**src/rtl/hv_efuse_loader_if.sv**
```systemverilog
// eFuse loader bundle: load handshake, eFuse macro read port and register-file write port.
// Latency: wires only.
// Backpressure: none; the load request is a level held by the requester until done.
interface hv_efuse_loader_if #(
    parameter int AW = 3,
    parameter int DW = 8
) ();
    logic          i_efuse_load_req;
    logic          o_efuse_load_done;
    logic          o_efuse_vld;
    logic          o_efuse_busy;
    logic          o_efuse_csb;
    logic [AW-1:0] o_efuse_addr;
    logic          o_efuse_rd_strb;
    logic [DW-1:0] i_efuse_rdata;
    logic          o_efuse_wr_en;
    logic [AW-1:0] o_efuse_wr_addr;
    logic [DW-1:0] o_efuse_wr_data;

    modport slave (
        input  i_efuse_load_req, i_efuse_rdata,
        output o_efuse_load_done, o_efuse_vld, o_efuse_busy, o_efuse_csb,
               o_efuse_addr, o_efuse_rd_strb, o_efuse_wr_en, o_efuse_wr_addr,
               o_efuse_wr_data
    );

    modport master (
        output i_efuse_load_req, i_efuse_rdata,
        input  o_efuse_load_done, o_efuse_vld, o_efuse_busy, o_efuse_csb,
               o_efuse_addr, o_efuse_rd_strb, o_efuse_wr_en, o_efuse_wr_addr,
               o_efuse_wr_data
    );
endinterface

```
**src/rtl/hv_efuse_loader.sv**
```systemverilog
// HV eFuse load responder: reads the fuse image word by word into the register bank; HV_EFUSE_CRC_CHK_EN adds CRC-8 image check.
// Latency: EFUSE_WORD_NUM*(RD_SETUP_CYC+RD_PULSE_CYC+1)+1 cycles from req sampled to done.
// Backpressure: none; dropping req before CHK aborts the load with no done pulse.
module hv_efuse_loader #(
    parameter int EFUSE_WORD_NUM = 8,
    parameter int EFUSE_DW       = 8,
    parameter int EFUSE_AW       = 3,
    parameter int RD_SETUP_CYC   = 2,
    parameter int RD_PULSE_CYC   = 4
) (
    input  logic             i_clk,
    input  logic             i_rst_n,
    hv_efuse_loader_if.slave efuse
);
    localparam logic [2:0] ST_IDLE  = 3'd0;
    localparam logic [2:0] ST_SETUP = 3'd1;
    localparam logic [2:0] ST_STRB  = 3'd2;
    localparam logic [2:0] ST_CAPT  = 3'd3;
    localparam logic [2:0] ST_CHK   = 3'd4;
    localparam logic [2:0] ST_DONE  = 3'd5;

    localparam int CMAX = (RD_SETUP_CYC > RD_PULSE_CYC) ? RD_SETUP_CYC : RD_PULSE_CYC;
    localparam int CW   = (CMAX > 1) ? $clog2(CMAX) : 1;
    localparam logic [CW-1:0]       SETUP_LAST = CW'(RD_SETUP_CYC - 1);
    localparam logic [CW-1:0]       PULSE_LAST = CW'(RD_PULSE_CYC - 1);
    localparam logic [EFUSE_AW-1:0] LAST_ADDR  = EFUSE_AW'(EFUSE_WORD_NUM - 1);

    logic [2:0]          state_q;
    logic [CW-1:0]       cnt_q;
    logic [EFUSE_AW-1:0] addr_q;
    logic                csb_q, strb_q, busy_q, done_q, vld_q, nonblank_q;
    logic                wr_en_q;
    logic [EFUSE_AW-1:0] wr_addr_q;
    logic [EFUSE_DW-1:0] wr_data_q;
    logic                abort;
    logic                result;

`ifdef HV_EFUSE_CRC_CHK_EN
    localparam logic [EFUSE_DW-1:0] CRC_POLY = EFUSE_DW'(8'h07);

    logic [EFUSE_DW-1:0] crc_q;
    logic                crc_ok_q;

    // CRC-8 over one word, MSB first, no reflection.
    function automatic logic [EFUSE_DW-1:0] crc_step(input logic [EFUSE_DW-1:0] crc,
                                                      input logic [EFUSE_DW-1:0] dat);
        logic [EFUSE_DW-1:0] r;
        r = crc ^ dat;
        for (int i = 0; i < EFUSE_DW; i++) begin
            r = r[EFUSE_DW-1] ? ({r[EFUSE_DW-2:0], 1'b0} ^ CRC_POLY) : {r[EFUSE_DW-2:0], 1'b0};
        end
        return r;
    endfunction

    assign result = crc_ok_q & nonblank_q;
`else
    assign result = nonblank_q;
`endif

    assign abort = !efuse.i_efuse_load_req &&
                   (state_q == ST_SETUP || state_q == ST_STRB || state_q == ST_CAPT);

    always_ff @(posedge i_clk or negedge i_rst_n) begin
        if (!i_rst_n) begin
            state_q    <= ST_IDLE;
            cnt_q      <= '0;
            addr_q     <= '0;
            csb_q      <= 1'b1;
            strb_q     <= 1'b0;
            busy_q     <= 1'b0;
            done_q     <= 1'b0;
            vld_q      <= 1'b0;
            nonblank_q <= 1'b0;
            wr_en_q    <= 1'b0;
            wr_addr_q  <= '0;
            wr_data_q  <= '0;
`ifdef HV_EFUSE_CRC_CHK_EN
            crc_q      <= '0;
            crc_ok_q   <= 1'b0;
`endif
        end else begin
            wr_en_q <= 1'b0;
            done_q  <= 1'b0;
            if (abort) begin
                // Writes already issued stay issued; vld keeps the last completed result.
                state_q <= ST_IDLE;
                cnt_q   <= '0;
                csb_q   <= 1'b1;
                strb_q  <= 1'b0;
                busy_q  <= 1'b0;
            end else begin
                case (state_q)
                    ST_IDLE: begin
                        if (efuse.i_efuse_load_req) begin
                            state_q    <= ST_SETUP;
                            cnt_q      <= '0;
                            addr_q     <= '0;
                            csb_q      <= 1'b0;
                            busy_q     <= 1'b1;
                            nonblank_q <= 1'b0;
`ifdef HV_EFUSE_CRC_CHK_EN
                            crc_q      <= '0;
`endif
                        end
                    end
                    ST_SETUP: begin
                        if (cnt_q == SETUP_LAST) begin
                            state_q <= ST_STRB;
                            cnt_q   <= '0;
                            strb_q  <= 1'b1;
                        end else begin
                            cnt_q <= cnt_q + CW'(1);
                        end
                    end
                    ST_STRB: begin
                        if (cnt_q == PULSE_LAST) begin
                            state_q <= ST_CAPT;
                            cnt_q   <= '0;
                            strb_q  <= 1'b0;
                        end else begin
                            cnt_q <= cnt_q + CW'(1);
                        end
                    end
                    ST_CAPT: begin
                        wr_en_q    <= 1'b1;
                        wr_addr_q  <= addr_q;
                        wr_data_q  <= efuse.i_efuse_rdata;
                        nonblank_q <= nonblank_q | (|efuse.i_efuse_rdata);
`ifdef HV_EFUSE_CRC_CHK_EN
                        if (addr_q == LAST_ADDR) begin
                            crc_ok_q <= (crc_q == efuse.i_efuse_rdata);
                        end else begin
                            crc_q <= crc_step(crc_q, efuse.i_efuse_rdata);
                        end
`endif
                        if (addr_q == LAST_ADDR) begin
                            state_q <= ST_CHK;
                            csb_q   <= 1'b1;
                        end else begin
                            state_q <= ST_SETUP;
                            addr_q  <= addr_q + EFUSE_AW'(1);
                        end
                    end
                    ST_CHK: begin
                        vld_q   <= result;
                        done_q  <= 1'b1;
                        state_q <= ST_DONE;
                    end
                    ST_DONE: begin
                        state_q <= ST_IDLE;
                        busy_q  <= 1'b0;
                    end
                    default: begin
                        state_q <= ST_IDLE;
                        csb_q   <= 1'b1;
                        strb_q  <= 1'b0;
                        busy_q  <= 1'b0;
                    end
                endcase
            end
        end
    end

    assign efuse.o_efuse_load_done = done_q;
    assign efuse.o_efuse_vld       = vld_q;
    assign efuse.o_efuse_busy      = busy_q;
    assign efuse.o_efuse_csb       = csb_q;
    assign efuse.o_efuse_addr      = addr_q;
    assign efuse.o_efuse_rd_strb   = strb_q;
    assign efuse.o_efuse_wr_en     = wr_en_q;
    assign efuse.o_efuse_wr_addr   = wr_addr_q;
    assign efuse.o_efuse_wr_data   = wr_data_q;
endmodule

```
**src/flat_wrapper.sv**
```systemverilog
// flat-port wrapper written by rule: the top's interface ports become plain ports
module hv_efuse_loader_flat 
#(
    parameter int EFUSE_WORD_NUM = 8,
    parameter int EFUSE_DW       = 8,
    parameter int EFUSE_AW       = 3,
    parameter int RD_SETUP_CYC   = 2,
    parameter int RD_PULSE_CYC   = 4
)
  (i_clk, i_rst_n, efuse_i_efuse_load_req, efuse_i_efuse_rdata, efuse_o_efuse_load_done, efuse_o_efuse_vld, efuse_o_efuse_busy, efuse_o_efuse_csb, efuse_o_efuse_addr, efuse_o_efuse_rd_strb, efuse_o_efuse_wr_en, efuse_o_efuse_wr_addr, efuse_o_efuse_wr_data);
  hv_efuse_loader_if #(.AW(3), .DW(8)) efuse_i ();
  input  logic i_clk;
  input  logic i_rst_n;
  input wire logic [$bits(efuse_i.i_efuse_load_req)-1:0] efuse_i_efuse_load_req;
  input wire logic [$bits(efuse_i.i_efuse_rdata)-1:0] efuse_i_efuse_rdata;
  output wire logic [$bits(efuse_i.o_efuse_load_done)-1:0] efuse_o_efuse_load_done;
  output wire logic [$bits(efuse_i.o_efuse_vld)-1:0] efuse_o_efuse_vld;
  output wire logic [$bits(efuse_i.o_efuse_busy)-1:0] efuse_o_efuse_busy;
  output wire logic [$bits(efuse_i.o_efuse_csb)-1:0] efuse_o_efuse_csb;
  output wire logic [$bits(efuse_i.o_efuse_addr)-1:0] efuse_o_efuse_addr;
  output wire logic [$bits(efuse_i.o_efuse_rd_strb)-1:0] efuse_o_efuse_rd_strb;
  output wire logic [$bits(efuse_i.o_efuse_wr_en)-1:0] efuse_o_efuse_wr_en;
  output wire logic [$bits(efuse_i.o_efuse_wr_addr)-1:0] efuse_o_efuse_wr_addr;
  output wire logic [$bits(efuse_i.o_efuse_wr_data)-1:0] efuse_o_efuse_wr_data;
  assign efuse_i.i_efuse_load_req = efuse_i_efuse_load_req;
  assign efuse_i.i_efuse_rdata = efuse_i_efuse_rdata;
  assign efuse_o_efuse_load_done = efuse_i.o_efuse_load_done;
  assign efuse_o_efuse_vld = efuse_i.o_efuse_vld;
  assign efuse_o_efuse_busy = efuse_i.o_efuse_busy;
  assign efuse_o_efuse_csb = efuse_i.o_efuse_csb;
  assign efuse_o_efuse_addr = efuse_i.o_efuse_addr;
  assign efuse_o_efuse_rd_strb = efuse_i.o_efuse_rd_strb;
  assign efuse_o_efuse_wr_en = efuse_i.o_efuse_wr_en;
  assign efuse_o_efuse_wr_addr = efuse_i.o_efuse_wr_addr;
  assign efuse_o_efuse_wr_data = efuse_i.o_efuse_wr_data;
  hv_efuse_loader #(.EFUSE_WORD_NUM(EFUSE_WORD_NUM), .EFUSE_DW(EFUSE_DW), .EFUSE_AW(EFUSE_AW), .RD_SETUP_CYC(RD_SETUP_CYC), .RD_PULSE_CYC(RD_PULSE_CYC)) u_core (.i_clk(i_clk), .i_rst_n(i_rst_n), .efuse(efuse_i));
endmodule
```
**config.mk**
```make
export PLATFORM = ihp-sg13g2
export DESIGN_NAME = hv_efuse_loader_flat
export DESIGN_NICKNAME = d
export VERILOG_FILES = /design/src/rtl/hv_efuse_loader_if.sv /design/src/rtl/hv_efuse_loader.sv /design/src/flat_wrapper.sv
export SDC_FILE = /design/constraint.sdc
export NUM_CORES = 1
export LEC_CHECK = 0
export ABC_AREA = 1
export BUFFER_PORTS_ARGS = -buffer_cell sg13g2_buf_1
export CORE_MARGIN = 20
export CORE_UTILIZATION = 43
export CTS_CLUSTER_SIZE = 8
export DETAILED_ROUTE_END_ITERATION = 16
export GPL_TIMING_DRIVEN = 0
export PLACE_DENSITY = 0.7
export SETUP_SLACK_MARGIN = 0.1
export SLEW_MARGIN = 20
export SYNTH_ARGS = -nofsm -noshare
export SYNTH_HDL_FRONTEND = slang
export SYNTH_SLANG_ARGS = --single-unit
```
**constraint.sdc**
```tcl
create_clock -name i_clk -period 1.2 [get_ports i_clk]
set_input_delay 0.24 -clock i_clk [delete_from_list [all_inputs] [get_ports i_clk]]
set_output_delay 0.24 -clock i_clk [all_outputs]
set_load 0.05 [all_outputs]
```
# == Yosys cells after proc, flatten, opt, wreduce, memory -nomap -nowiden ==
# Cells that the tools add are included.
# totals
regBits,26
latch_bits,0
mem_bits_rw,0
rom_bits,0
inputBits,11
output_inout_bits,20
wordCells,83
memories,0
# classes
add_sub_neg,2
n_mul,0
div,0
order_cmp,0
n_eq_ne,17
n_shift,0
muxes,30
n_bitwise,2
n_reduce_logical,20
# ops
cell,count
2-to-1 mux 3 bit,7
one-hot mux 3 bit (5 select lines),1
2-to-1 mux 1 bit,12
"inequality test 3 x 2 -> 1 bit, second input constant",4
AND reduction 3 bit,4
OR reduction 4 bit,3
"== test 3 bit, second input constant",3
2-to-1 mux 2 bit,4
AND reduction 2 bit,4
OR reduction 8 bit,1
"== test 3 x 2 -> 1 bit, second input constant",2
"inequality test 2 x 1 -> 1 bit, second input constant",3
one-hot mux 1 bit (3 select lines),2
one-hot mux 2 bit (3 select lines),1
one-hot mux 3 bit (2 select lines),1
"inequality test 2 bit, second input constant",2
one-hot mux 1 bit (2 select lines),2
AND reduction 4 bit,1
nonzero test 4 bit,1
"adder 3 x 1 -> 3 bit, second input constant",1
"== test 3 x 1 -> 1 bit, second input constant",1
zero test 3 bit,1
"adder 2 x 1 -> 2 bit, second input constant",1
"== test 2 x 1 -> 1 bit, second input constant",1
other kinds (7),8

# == Depth between registers and ports, before layout ==
# Gate-level depths: netlist (run 1).
# depth
ltp_word,6
mapped_depth,9
mapped_depth_nobuf,9

# == Least setup slack after synthesis (run 1) ==
# Ideal clock, no wire load.
# synth_timing
path_type,reg-to-reg
from,"reg u_core.addr_q[1], in the netlist u_core.efuse.o_efuse_addr[1]"
to,reg u_core.state_q[0]
setup_ns,0.120
arrival_ns,0.847
t_required_ns,1.080
path_slack_ns,0.234
stages_incl_launch_ff,7
path_buffers,0
synth_period_minus_slack_ns,0.966
path_cell_list,dfrbpq_1 -> nand2_1 -> nor2_1 -> nand2b_2 -> a21oi_1 -> nand2_1 -> nand2_1
# synth_between
elab_chain_cells,4
# synth_rtl
item,line,rtl
"start, declared",hv_efuse_loader.sv:30,logic [EFUSE_AW-1:0] addr_q;
"start signal, assigned",hv_efuse_loader.sv:141,addr_q <= addr_q + EFUSE_AW'(1);
== test 3 bit,hv_efuse_loader.sv:136,if (addr_q == LAST_ADDR) begin
2-to-1 mux 3 bit,hv_efuse_loader.sv:136,
one-hot mux 3 bit (5 select lines),hv_efuse_loader.sv:92,case (state_q)
2-to-1 mux 3 bit,hv_efuse_loader.sv:84,if (abort) begin
"end signal, assigned",hv_efuse_loader.sv:86,state_q <= ST_IDLE;
"end signal, assigned",hv_efuse_loader.sv:95,state_q <= ST_SETUP;
"end signal, assigned",hv_efuse_loader.sv:137,state_q <= ST_CHK;
"end, declared",hv_efuse_loader.sv:28,logic [2:0] state_q;
# No other way between the ends.
# A chain may end at the register's enable or synchronous reset.

# == Worst setup path after layout (run 1) ==
# layout_timing
from,reg u_core.state_q[2]
to,"reg u_core.wr_data_q[2], in the netlist u_core.efuse.o_efuse_wr_data[2]"
# layout_between
elab_chain_cells,6
word_cells_on_any_way,8
classes_between,eq/ne (3); bitwise (1); reduce/logical (4)
# layout_rtl
item,line,rtl
"start signal, assigned",hv_efuse_loader.sv:65,state_q <= ST_IDLE;
"start signal, assigned",hv_efuse_loader.sv:86,
"start signal, assigned",hv_efuse_loader.sv:95,
== test 3 x 1 -> 1 bit or == test 3 x 2 -> 1 bit (tied branches),hv_efuse_loader.sv:61,(state_q == ST_SETUP || state_q == ST_STRB || state_q == ST_CAPT);
logical OR 1 bit (2 in series),hv_efuse_loader.sv:61,
logical AND 1 bit,hv_efuse_loader.sv:60,assign abort = !efuse.i_efuse_load_req &&
inverter 1 bit (no source line),n/a,
AND reduction 2 bit (no source line) *,n/a,
"end signal, assigned",hv_efuse_loader.sv:127,wr_data_q <= efuse.i_efuse_rdata;
"end, declared",hv_efuse_loader.sv:34,logic [EFUSE_DW-1:0] wr_data_q;
# Every way passes the cells marked *; elsewhere a longest branch is shown, timed or not.

==> load_flow_metrics.sql, run 1 <==
INSERT INTO impl_metrics (metric_group, metric, value, unit) VALUES
('run_status', 'outcome', 'complete, no violations', ''),
('drt', 'detail_route.vias_per_cell', '5.522', ''),
('yosys', 'cell_area_after_synthesis', '2333', 'um^2'),
('cts', 'cts_root_buffer', 'sg13g2_buf_4', ''),
('global_route', 'grt_first_pass_wirelength', '6652', 'um'),
('floorplan', 'fp-row-count', '18', ''),
('final_layout', 'cell_count_final_fillers_out', '186', ''),
('timing', 'worst_pin_slew', '0.2299', 'ns'),
('yosys', 'synth_seq_area_share', '54.59', '%'),
('drt', 'detail_route.wirelength', '4172', 'um'),
('cts', 'clock_tree.htree_level_count', '2', ''),
('timing', 'whs', '0.2436', 'ns'),
('floorplan', 'design.portCount', '31', ''),
('global_route', 'grt_metal4_usage', '0', '%'),
('timing', 'slew_violations', '0', ''),
('cts', 'clk_pin_slew', '0.05', 'ns'),
('global_route', 'grt.metal3_usage', '7.212', '%'),
('timing', 'slew_headroom', '90.83', '%'),
('power_and_ir_drop', 'vdd_drop_max', '5.317', 'mV'),
('floorplan', 'core_area', '4997', 'um^2'),
('final_layout', 'nets', '197', ''),
('flow_run', 'maxCapViolCount', '0', ''),
('worst_setup_path', 'critical_path_class', 'register to register', ''),
('final_layout', 'final_design_area_no_fill', '2694', 'um^2'),
('yosys', 'syn_nets', '153', ''),
('placement', 'preCtsSetupSlack', '-0.1651', 'ns'),
('drt', 'wl_per_cell', '22.43', 'um'),
('global_route', 'grt-busiest-layer', 'Metal2', ''),
('global_route', 'global_route.usage.metal2', '12.54', '%'),
('floorplan', 'tapcell.inserted', '0', ''),
('placement', 'placed_instances', '177', ''),
('timing', 'setup-tns-final', '0', 'ns'),
('timing', 'layout_min_cycle_time', '1.029', 'ns'),
('yosys', 'synth_cells', '142', ''),
('yosys', 'ys_warn_count', '1', ''),
('final_layout', 'antennaDiodeCount', '0', ''),
('placement', 'postPlaceCellArea', '2587', 'um^2'),
('floorplan', 'start_util', '46.70', '%'),
('final_layout', 'fraction_of_final_layout_cells_with_drive_strength_greater_than_1', '12.90', '%'),
('yosys', 'netlist.area_leader.share', '54.59', '%'),
('worst_setup_path', 'largest_fanout_on_the_critical_path', '8', ''),
('final_layout', 'area_growth_from_synthesis_to_layout', '15.47', '%'),
('yosys', 'yosys_register_bits', '26', ''),
('worst_setup_path', 'required_time_at_the_endpoint_of_the_critical_path', '1.28', 'ns'),
('timing', 'final-setup-viol-count', '0', ''),
('global_route', 'grt_pass1_vias', '1104', ''),
('power_and_ir_drop', 'leakage', '153.3', 'nW'),
('floorplan', 'die_y', '113.7', 'um'),
('worst_setup_path', 'critPathArrivalTime', '1.11', 'ns'),
('worst_setup_path', 'timing.critical_path.from_type', 'register', ''),
('timing', 'final_hold_viol_count', '0', ''),
('cts', 'cts.sink_count', '26', ''),
('cts', 'clk-insertion-delay-late', '0.20', 'ns'),
('power_and_ir_drop', 'power_density', '1182', 'nW/um^2'),
('floorplan', 'die_x', '113.7', 'um'),
('timing', 'grt_setup_unrepaired', 'no', ''),
('drt', 'route.antenna.remaining_nets', '0', ''),
('drt', 'drtIter0Drc', '46', ''),
('drt', 'drc', '0', ''),
('drt', 'pre_antenna_drt_iters', '4', ''),
('global_route', 'grt_remaining_overflow', '0', ''),
('timing', 'finalWorstSetupSlack', '0.1710', 'ns'),
('global_route', 'maximum_number_of_pins_on_one_net_before_global_route_repair', '9', ''),
('placement', 'gp_routability_congestion', '0.4700', ''),
('cts', 'cts-root-to-sink-buffers', '2', ''),
('timing', 'pins_over_their_fanout_limit', '0', ''),
('timing', 'max_clock_freq', '0.9718', 'GHz'),
('yosys', 'synth_area_per_cell', '16.43', 'um^2'),
('cts', 'numCtsBuffers', '5', ''),
('placement', 'detailedPlacementHpwl', '3251', 'um'),
('yosys', 'synth_top_area_cell', 'sg13g2_dfrbpq_1', ''),
('worst_hold_path', 'min_path_type', 'input port to register', ''),
('cts', 'cts_tree', 'built', ''),
('placement', 'port_buffers', '30', ''),
('drt', 'num_vias', '1027', ''),
('global_route', 'grt_util_all_layers', '4.769', '%'),
('global_route', 'grt_antenna_before_repair', '0', ''),
('timing', 'final.setup_skew', '0.006416', 'ns'),
('timing', 'tcrit_tclk_final', '85.75', '%'),
('worst_setup_path', 'worst_setup_end_kind', 'register', ''),
('floorplan', 'die-area', '12920', 'um^2'),
('yosys', 'yosys-top-cells-area', 'sg13g2_dfrbpq_1, sg13g2_nand2_1, sg13g2_mux2_1, sg13g2_nor2_1, sg13g2_nand3_1', ''),
('yosys', 'synth_cell_types', '21', '');
## cell families after synthesis
logic type	share of synthesized area [%]
compound gates	5.910
simple gates	26.21
flops	54.59
buf+inv	5.677
xor+xnor	0.6221
mux	6.998
## sequential cells by signal, summed over array words and instances, names as in the netlist
name                            count
u_core.efuse.o_efuse_wr_data        8
u_core.efuse.o_efuse_busy           1
u_core.state_q                      3
u_core.nonblank_q                   1
u_core.efuse.o_efuse_wr_addr        3
u_core.efuse.o_efuse_vld            1
u_core.efuse.o_efuse_rd_strb        1
u_core.efuse.o_efuse_csb            1
u_core.efuse.o_efuse_load_done      1
u_core.cnt_q                        2
u_core.efuse.o_efuse_wr_en          1
u_core.efuse.o_efuse_addr           3
## path summary, 6_finish.rpt
| kind | cells after the start | slack [ns] | endpoint | startpoint |
|---|---|---|---|---|
| min reg2reg | 2 | 0.29 | u_core.efuse.o_efuse_rd_strb | u_core.efuse.o_efuse_rd_strb |
| max in group asynchronous | 3 | 0.44 | u_core.efuse.o_efuse_wr_data[6] | i_rst_n |
| max reg2reg | 6 | 0.17 | u_core.efuse.o_efuse_wr_data[2] | u_core.state_q[2] |
| min | 2 | 0.24 | u_core.efuse.o_efuse_wr_data[1] | efuse_i_efuse_rdata[1] |
| min in group asynchronous | 2 | 0.41 | u_core.efuse.o_efuse_wr_data[2] | i_rst_n |
| max | 6 | 0.17 | u_core.efuse.o_efuse_wr_data[2] | u_core.state_q[2] |
## cells in the final DEF, fill, tap and decap left out, types with 5 or more instances in the layout
cell type        synthesis  final
sg13g2_mux2_1            9      9
sg13g2_buf_1             0     36
sg13g2_nand3_1          11     11
sg13g2_nand2_1          30     30
sg13g2_inv_1            14     16
sg13g2_dfrbpq_1         26     24
sg13g2_a21oi_1           8      8
sg13g2_nor2_1           16     15
sg13g2_buf_4             0      5
## timing repair
| action | in CTS | in global routing |
|---|---|---|
| pin swaps | 1 | 1 |
| setup buffers | 1 | 1 |
| gates resized for setup | 2 | 2 |
| hold buffers | 0 | 0 |
| endpoints found under the setup margin | 7 | 5 |
| hold endpoints to repair | 0 | 0 |
## power breakdown
group / internal, W / switching (W)
Clock: 0.000159 / 0.000196
Combinational: 0.000340 / 0.000776
Sequential: 0.00159 / 0.000125
Total: 0.00209 / 0.00110
## critical path, cell delays in order, from the launching register on
cell and delay, ns:
sg13g2_dfrbpq_2 0.25, sg13g2_nor2_2 0.10, sg13g2_inv_1 0.05, sg13g2_nor2_2 0.09, sg13g2_buf_8 0.09, sg13g2_buf_2 0.13, sg13g2_mux2_1 0.18
## cells in the mapped netlist
cell type and n:
sg13g2_a21oi_1 8, sg13g2_a21oi_2 2, sg13g2_buf_8 1, sg13g2_dfrbpq_1 26, sg13g2_inv_1 14, sg13g2_inv_2 2
sg13g2_inv_8 1, sg13g2_mux2_1 9, sg13g2_nand2_1 30, sg13g2_nand2_2 4, sg13g2_nand2b_1 3, sg13g2_nand2b_2 1
sg13g2_nand3_1 11, sg13g2_nor2_1 16, sg13g2_nor2_2 3, sg13g2_nor2b_1 2, sg13g2_nor2b_2 1, sg13g2_nor3_1 2
sg13g2_nor4_1 1, sg13g2_o21ai_1 4, sg13g2_xnor2_1 1
## metal layers
layer | vias to the layer above | routed length, um
Metal5 | - | 0
Metal4 | 0 | 78
Metal3 | 16 | 1844
Metal2 | 449 | 2249
Metal1 | 562 | -
## final cells by class
| cell class | instances | area, um^2 |
|---|---|---|
| fillers | 299 | 2302 |
| flip-flops and latches | 26 | 1277 |
| multi-input cells | 98 | 930.8 |
| repair buffers | 37 | 270.3 |
| inverters | 17 | 108.9 |
| clock buffers | 5 | 72.58 |
| plain buffers | 1 | 23.59 |
| clock inverters | 2 | 10.89 |
## per-stage QoR
| step | power [W] | util (%) |
|---|---|---|
| 2_1_floorplan | 0.002566 | - |
| 3_3_place_gp | 0.002814 | 51.05 |
| 3_5_place_dp | 0.002845 | 51.78 |
| 4_1_cts | 0.003198 | 53.67 |
| 5_1_grt | 0.003342 | 53.92 |
| 6_report | 0.003185 | 53.92 |
(Power assumes the default switching activity.)
==> run 2: changes to the inputs <==
--- a/config.mk
+++ b/config.mk
@@ -9,11 +9,12 @@
 export BUFFER_PORTS_ARGS = -buffer_cell sg13g2_buf_1
 export CORE_MARGIN = 20
 export CORE_UTILIZATION = 43
+export CTS_CLUSTER_DIAMETER = 80
 export CTS_CLUSTER_SIZE = 8
 export DETAILED_ROUTE_END_ITERATION = 16
 export GPL_TIMING_DRIVEN = 0
 export PLACE_DENSITY = 0.7
-export SETUP_SLACK_MARGIN = 0.1
+export SETUP_SLACK_MARGIN = 0.2
 export SLEW_MARGIN = 20
 export SYNTH_ARGS = -nofsm -noshare
 export SYNTH_HDL_FRONTEND = slang
==> run 2 against run 1 <==
Flip-flop and latch count did not move. Largest power group unchanged. Routed wire length rose by 8.4%. Design area rose by 5.9%. Global-route usage rose by 0.11 points. Maximum frequency rose by 1.5%. Count of clock-buffer cells in the layout did not move. Register-to-register slack improved by 0.02 ns. Critical path type unchanged. Sequential share of layout area fell by 2.6 points. Setup slack improved by 0.015 ns. Via count rose by 11%. Critical endpoint is now u_core.efuse.o_efuse_rd_strb.
==> load_flow_metrics.sql, run 2 (synthesis results as in run 1) <==
INSERT INTO impl_metrics (metric_group, metric, value, unit) VALUES
('drt', 'drc', '0', ''),
('power_and_ir_drop', 'vdd_drop_max', '6.636', 'mV'),
('cts', 'clock_tree.htree_level_count', '2', ''),
('cts', 'cts-root-to-sink-buffers', '2', ''),
('power_and_ir_drop', 'leakage', '147.3', 'nW'),
('timing', 'final.setup_skew', '0.006035', 'ns'),
('final_layout', 'final_design_area_no_fill', '2854', 'um^2'),
('placement', 'port_buffers', '30', ''),
('power_and_ir_drop', 'internal_power', '0.002130', 'W'),
('worst_setup_path', 'reg2reg_depth', '9', ''),
('power_and_ir_drop', 'switching_share', '34.65', '%'),
('global_route', 'grt_remaining_overflow', '0', ''),
('global_route', 'grt_antenna_before_repair', '0', ''),
('timing', 'final_hold_viol_count', '0', ''),
('global_route', 'maximum_number_of_pins_on_one_net_before_global_route_repair', '9', ''),
('power_and_ir_drop', 'clock_network_power_share', '10.9', '%'),
('final_layout', 'fraction_of_final_layout_cells_with_drive_strength_greater_than_1', '16.00', '%'),
('worst_setup_path', 'crit_chain', 'buf_8 -> inv_8 -> nand3_1 -> buf_1 -> nand2_1 -> a21oi_1 -> nand2_1 -> nand2_1 -> nand2_1', ''),
('worst_setup_path', 'critPathArrivalTime', '1.10', 'ns'),
('cts', 'cts.sink_count', '26', ''),
('drt', 'detail_route.vias_per_cell', '5.710', ''),
('floorplan', 'die_x', '113.7', 'um'),
('timing', 'final-setup-viol-count', '0', ''),
('timing', 'whs', '0.2445', 'ns'),
('worst_setup_path', 'largest_fanout_on_the_critical_path', '5', ''),
('final_layout', 'largest_register_ff_count', '8', ''),
('global_route', 'grt_pass1_vias', '1120', ''),
('timing', 'layout_min_cycle_time', '1.014', 'ns'),
('global_route', 'grt_first_pass_wirelength', '6818', 'um'),
('final_layout', 'area_growth_from_synthesis_to_layout', '22.32', '%'),
('worst_setup_path', 'critPathMaxStageDelay', '0.22', 'ns'),
('drt', 'detail_route.wirelength', '4522', 'um'),
('power_and_ir_drop', 'power_density', '1142', 'nW/um^2'),
('drt', 'route.metal3.wl', '1946', 'um'),
('timing', 'worst_pin_slew', '0.2299', 'ns'),
('timing', 'slew_headroom', '90.83', '%'),
('final_layout', 'layout.cells.most_common_list', 'sg13g2_buf_1, sg13g2_nand2_1, sg13g2_dfrbpq_1', ''),
('worst_setup_path', 'cpMaxStageDelayCell', 'sg13g2_dfrbpq_2', ''),
('floorplan', 'start_util', '46.70', '%'),
('cts', 'holdBufCountCts', '0', ''),
('drt', 'num_vias', '1142', ''),
('worst_setup_path', 'cp.buffers_inverters', '3', ''),
('drt', 'wirelength_metal2', '2280', 'um'),
('worst_setup_path', 'worst_setup_end_kind', 'register', ''),
('worst_setup_path', 'required_time_at_the_endpoint_of_the_critical_path', '1.29', 'ns'),
('worst_hold_path', 'min_path_cells', '2', ''),
('floorplan', 'die-area', '12920', 'um^2'),
('floorplan', 'fp-row-count', '18', ''),
('power_and_ir_drop', 'power.share.combinational', '36.4', '%'),
('worst_setup_path', 'critical_path.top_delay_family', 'simple AND/OR/NAND/NOR gates', ''),
('cts', 'cts_tree', 'built', ''),
('power_and_ir_drop', 'seqPwrFrac', '52.7', '%'),
('cts', 'numCtsBuffers', '5', ''),
('final_layout', 'nets', '211', ''),
('cts', 'clk-insertion-delay-late', '0.20', 'ns'),
('worst_setup_path', 'critical_path_class', 'register to register', ''),
('worst_setup_path', 'critPathMostFrequentCell', 'sg13g2_nand2_1', ''),
('cts', 'cts_root_buffer', 'sg13g2_buf_4', ''),
('final_layout', 'antennaDiodeCount', '0', ''),
('drt', 'drtIter0Drc', '89', ''),
('timing', 'tcrit_tclk_final', '84.50', '%'),
('final_layout', 'layout_commonest_cell', 'sg13g2_buf_1', ''),
('worst_setup_path', 'timing.critical_path.from_type', 'register', ''),
('placement', 'detailedPlacementHpwl', '3251', 'um'),
('timing', 'pins_over_their_fanout_limit', '0', ''),
('placement', 'gp_routability_congestion', '0.4700', ''),
('floorplan', 'tapcell.inserted', '0', ''),
('floorplan', 'core_area', '4997', 'um^2'),
('floorplan', 'die_y', '113.7', 'um'),
('drt', 'routed-wl-metal4', '295', 'um'),
('final_layout', 'n_fill_cell', '284', ''),
('timing', 'max_clock_freq', '0.9862', 'GHz'),
('drt', 'route.antenna.remaining_nets', '0', ''),
('run_status', 'outcome', 'complete, no violations', ''),
('final_layout', 'postLayoutCoreUtil', '57.12', '%'),
('drt', 'wl_per_cell', '22.61', 'um'),
('worst_setup_path', 'cp.depth', '9', ''),
('power_and_ir_drop', 'net-switching-power', '0.001130', 'W'),
('flow_run', 'maxCapViolCount', '0', ''),
('floorplan', 'design.portCount', '31', ''),
('worst_hold_path', 'min_path_type', 'input port to register', ''),
('timing', 'slew_violations', '0', ''),
('placement', 'postPlaceCellArea', '2587', 'um^2'),
('timing', 'grt_setup_unrepaired', 'yes', ''),
('global_route', 'grt_util_all_layers', '4.883', '%'),
('drt', 'pre_antenna_drt_iters', '4', ''),
('cts', 'clk_pin_slew', '0.05', 'ns');
[run 2: cell count changes in the layout (fill, tap and decap cells not counted), moves of 2 or more]
cell / before / now
sg13g2_buf_1: 36 / 47
sg13g2_buf_8: 1 / 3
sg13g2_nor2_1: 15 / 13
sg13g2_nor2_2: 4 / 6
[run 2: worst paths after layout]
kind / from / endpoint / slack (ns)
max: u_core.state_q[2] / u_core.efuse.o_efuse_rd_strb / 0.19
min: efuse_i_efuse_rdata[1] / u_core.efuse.o_efuse_wr_data[1] / 0.24
max reg2reg: u_core.state_q[2] / u_core.efuse.o_efuse_rd_strb / 0.19
min reg2reg: u_core.efuse.o_efuse_rd_strb / u_core.efuse.o_efuse_rd_strb / 0.29
max in group asynchronous: i_rst_n / u_core.efuse.o_efuse_wr_data[6] / 0.43
min in group asynchronous: i_rst_n / u_core.efuse.o_efuse_vld / 0.41
[run 2: final cells by class]
class	instances	area, um^2	share of cell area (%)
plain buffers	1	23.59	0.8264
flip-flops and latches	26	1279	44.82
clock inverters	2	10.89	0.3814
clock buffers	5	72.58	2.543
repair buffers	51	411.9	14.43
multi-input cells	98	947.1	33.19
inverters	17	108.9	3.814
[run 2: worst reg2reg max path, stage delays in order (launching register included)]
cell and delay (ns):
sg13g2_dfrbpq_2 0.22, sg13g2_buf_8 0.09, sg13g2_inv_8 0.03, sg13g2_nand3_1 0.19, sg13g2_buf_1 0.14, sg13g2_nand2_1 0.04, sg13g2_a21oi_1 0.08, sg13g2_nand2_1 0.05
sg13g2_nand2_1 0.05, sg13g2_nand2_1 0.03
[run 2: repair_timing]
| action | 4_1_cts | 5_1_grt |
|---|---|---|
| endpoints found under the setup margin | 13 | 13 |
| pin swaps | 2 | 7 |
| gates resized for setup | 4 | 10 |
| setup buffers | 4 | 12 |
[run 2: power groups by stage]
| stage | Sequential [W] | Combinational, W | Clock, W |
|---|---|---|---|
| final | 0.00172 | 0.00119 | 0.000354 |
| after global routing | 0.00174 | 0.00129 | 0.000394 |
| after CTS | 0.00171 | 0.00113 | 0.000363 |
| after detailed placement | 0.00173 | 0.00112 | 0 |
| after global placement | 0.00172 | 0.00110 | 0 |
| after floorplan | 0.00207 | 0.000500 | 0 |
[run 2: per-stage QoR]
step,std cells,setup WS [ns],TNS (ns),power (W)
floorplan,142,0.2337,0,0.002566
global placement,172,0.08098,0,0.002814
detailed placement,177,-0.1651,-0.9058,0.002845
CTS,188,0.1993,0,0.003211
global route,200,0.1198,0,0.003421
finish,200,0.1860,0,0.003260
[run 2: metal layers]
layer | GRT usage, % | vias to the layer above | share of wire, %
Metal3 | 7.241 | 45 | 43
Metal5 | 0 | - | 0
Metal2 | 13.03 | 503 | 50
Metal4 | 0 | 0 | 6.5
Metal1 | - | 594 | -
==> run 3: changes to the inputs <==
==> constraint.sdc (replaced) <==
create_clock -name i_clk -period 1.1 [get_ports i_clk]
set_input_delay 0.22 -clock i_clk [delete_from_list [all_inputs] [get_ports i_clk]]
set_output_delay 0.22 -clock i_clk [all_outputs]
set_load 0.05 [all_outputs]
==> run 3 against run 2 <==
Routed wire length increased by 5.2%. Highest routed layer unchanged. Non-clock buffer count increased by 8. Critical path depth shrank 2. Clock power grew 11%. Critical path type unchanged.
==> load_flow_metrics.sql, run 3 (synthesis results as in run 1) <==
INSERT INTO impl_metrics (metric_group, metric, value, unit) VALUES
('run_status', 'outcome', 'complete, no violations', ''),
('timing', 'slew_headroom', '90.64', '%'),
('global_route', 'grt_remaining_overflow', '0', ''),
('floorplan', 'die_y', '113.7', 'um'),
('drt', 'wl_per_cell', '22.75', 'um'),
('worst_hold_path', 'min_path_type', 'input port to register', ''),
('cts', 'clk_pin_slew', '0.05', 'ns'),
('floorplan', 'die_x', '113.7', 'um'),
('timing', 'whs', '0.2308', 'ns'),
('placement', 'detailedPlacementHpwl', '3376', 'um'),
('final_layout', 'layout.cells.most_common_list', 'sg13g2_buf_1, sg13g2_nand2_1, sg13g2_dfrbpq_1', ''),
('timing', 'worst_pin_slew', '0.2346', 'ns'),
('final_layout', 'layout_commonest_cell', 'sg13g2_buf_1', ''),
('worst_hold_path', 'hold_startpoint', 'efuse_i_efuse_rdata[5]', ''),
('cts', 'cts_root_buffer', 'sg13g2_buf_4', ''),
('drt', 'drc', '0', ''),
('global_route', 'grt_util_all_layers', '5.177', '%'),
('timing', 'pins_over_their_fanout_limit', '0', ''),
('timing', 'max_clock_freq', '1.026', 'GHz'),
('drt', 'route.antenna.remaining_nets', '0', ''),
('worst_setup_path', 'critPathArrivalTime', '1.06', 'ns'),
('cts', 'clock_tree.htree_level_count', '2', ''),
('cts', 'numCtsBuffers', '5', ''),
('power_and_ir_drop', 'power_density', '1238', 'nW/um^2'),
('drt', 'detail_route.wirelength', '4755', 'um'),
('timing', 'final.setup_skew', '0.01053', 'ns'),
('final_layout', 'largest_register_ff_count', '8', ''),
('cts', 'holdBufCountCts', '0', ''),
('drt', 'pre_antenna_drt_iters', '4', ''),
('cts', 'cts_tree', 'built', ''),
('placement', 'gp_routability_congestion', '0.4638', ''),
('final_layout', 'area_growth_from_synthesis_to_layout', '28.46', '%'),
('drt', 'num_vias', '1165', ''),
('floorplan', 'core_area', '4997', 'um^2'),
('floorplan', 'start_util', '46.70', '%'),
('timing', 'final-setup-viol-count', '0', ''),
('final_layout', 'nets', '219', ''),
('worst_setup_path', 'largest_fanout_on_the_critical_path', '5', ''),
('timing', 'layout_min_cycle_time', '0.9747', 'ns'),
('floorplan', 'design.portCount', '31', ''),
('worst_setup_path', 'regToRegSetupSlack', '0.13', 'ns'),
('power_and_ir_drop', 'vdd_drop_max', '9.097', 'mV'),
('timing', 'slew_violations', '0', ''),
('worst_setup_path', 'timing.critical_path.from_type', 'register', ''),
('global_route', 'grt_first_pass_wirelength', '7207', 'um'),
('worst_setup_path', 'reg2reg_depth', '7', ''),
('worst_hold_path', 'timing.hold.worst_endpoint', 'u_core.efuse.o_efuse_wr_data[5]', ''),
('final_layout', 'n_fill_cell', '261', ''),
('power_and_ir_drop', 'leakage', '143.6', 'nW'),
('worst_hold_path', 'min_path_cells', '2', ''),
('worst_setup_path', 'worst_setup_end_kind', 'register', ''),
('flow_run', 'maxCapViolCount', '0', ''),
('cts', 'cts-root-to-sink-buffers', '2', ''),
('cts', 'clk-insertion-delay-late', '0.20', 'ns'),
('drt', 'drtIter0Drc', '74', ''),
('floorplan', 'die-area', '12920', 'um^2'),
('placement', 'port_buffers', '30', ''),
('global_route', 'maximum_number_of_pins_on_one_net_before_global_route_repair', '9', ''),
('floorplan', 'fp-row-count', '18', ''),
('worst_setup_path', 'reg2reg_to', 'u_core.efuse.o_efuse_addr[2]', ''),
('timing', 'setup-tns-final', '0', 'ns'),
('worst_setup_path', 'crit-reg2reg-launch', 'u_core.state_q[1]', ''),
('timing', 'final_hold_viol_count', '0', ''),
('worst_setup_path', 'required_time_at_the_endpoint_of_the_critical_path', '1.18', 'ns'),
('global_route', 'grt_pass1_vias', '1111', ''),
('floorplan', 'tapcell.inserted', '0', ''),
('cts', 'cts.sink_count', '26', ''),
('final_layout', 'fraction_of_final_layout_cells_with_drive_strength_greater_than_1', '23.44', '%'),
('drt', 'detail_route.vias_per_cell', '5.574', ''),
('timing', 'tcrit_tclk_final', '88.61', '%'),
('timing', 'grt_setup_unrepaired', 'yes', ''),
('final_layout', 'antennaDiodeCount', '0', ''),
('global_route', 'grt_antenna_before_repair', '0', ''),
('worst_setup_path', 'critical_path_class', 'register to register', '');
run 3: changes by cell type in the layout (fill, tap and decap cells not counted), sizes merged:
cell | before | now
buf | 57 | 66
run 3: how the worst max path moves through the flow:
stage | start | end | depth (start not counted)
floorplan | efuse_i_efuse_load_req | u_core.efuse.o_efuse_wr_addr[1] | 6
global placement | efuse_i_efuse_load_req | u_core.efuse.o_efuse_wr_data[1] | 7
detailed placement | efuse_i_efuse_load_req | u_core.efuse.o_efuse_wr_data[3] | 8
CTS | u_core.state_q[1] | u_core.efuse.o_efuse_wr_data[1] | 5
global route | u_core.state_q[1] | u_core.efuse.o_efuse_csb | 9
finish | u_core.state_q[1] | u_core.efuse.o_efuse_addr[2] | 7
run 3: per-layer routing:
metal	track usage, %	up-vias	wire [um]
Metal5	0	-	0
Metal3	7.440	34	1965
Metal4	0	0	179
Metal1	-	606	-
Metal2	14.13	525	2609
run 3: critical path, cell delays in order, from the launching register on:
cell and delay (ns):
sg13g2_dfrbpq_2 0.23, sg13g2_buf_2 0.09, sg13g2_nand3_1 0.12, sg13g2_buf_2 0.13, sg13g2_a21oi_2 0.10, sg13g2_buf_1 0.09
sg13g2_nand3_1 0.06, sg13g2_nand2_1 0.04
run 3: area by class of cell:
class / instances / area (um^2) / share of cell area (%)
plain buffers: 1 / 23.59 / 0.7869
clock buffers: 6 / 79.83 / 2.663
clock inverters: 2 / 10.89 / 0.3632
inverters: 17 / 116.1 / 3.874
multi-input cells: 98 / 979.8 / 32.69
flip-flops and latches: 26 / 1285 / 42.86
repair buffers: 59 / 502.6 / 16.77
run 3: per-stage QoR:
| step | total power [W] | std cells | setup slack [ns] | cell area [um^2] | util (%) |
|---|---|---|---|---|---|
| floorplan | 0.002803 | 142 | 0.2256 | 2341 | - |
| global placement | 0.003078 | 172 | -0.004841 | 2558 | 51.20 |
| detailed placement | 0.003112 | 177 | -0.2348 | 2595 | 51.92 |
| CTS | 0.003602 | 204 | 0.1802 | 2892 | 57.88 |
| global route | 0.003889 | 209 | 0.05990 | 2997 | 59.99 |
| finish | 0.003710 | 209 | 0.1253 | 2997 | 59.99 |
run 3: repair_timing:
item,4_1_cts,5_1_grt
endpoints found under the setup margin,28,19
pin swaps,9,4
setup buffers,19,5
resized for setup,13,15
run 3: where the power goes:
| group | switching [W] | internal, W |
|---|---|---|
| clock network | 0.000208 | 0.000184 |
| logic | 0.000964 | 0.000486 |
| registers | 0.000128 | 0.00174 |
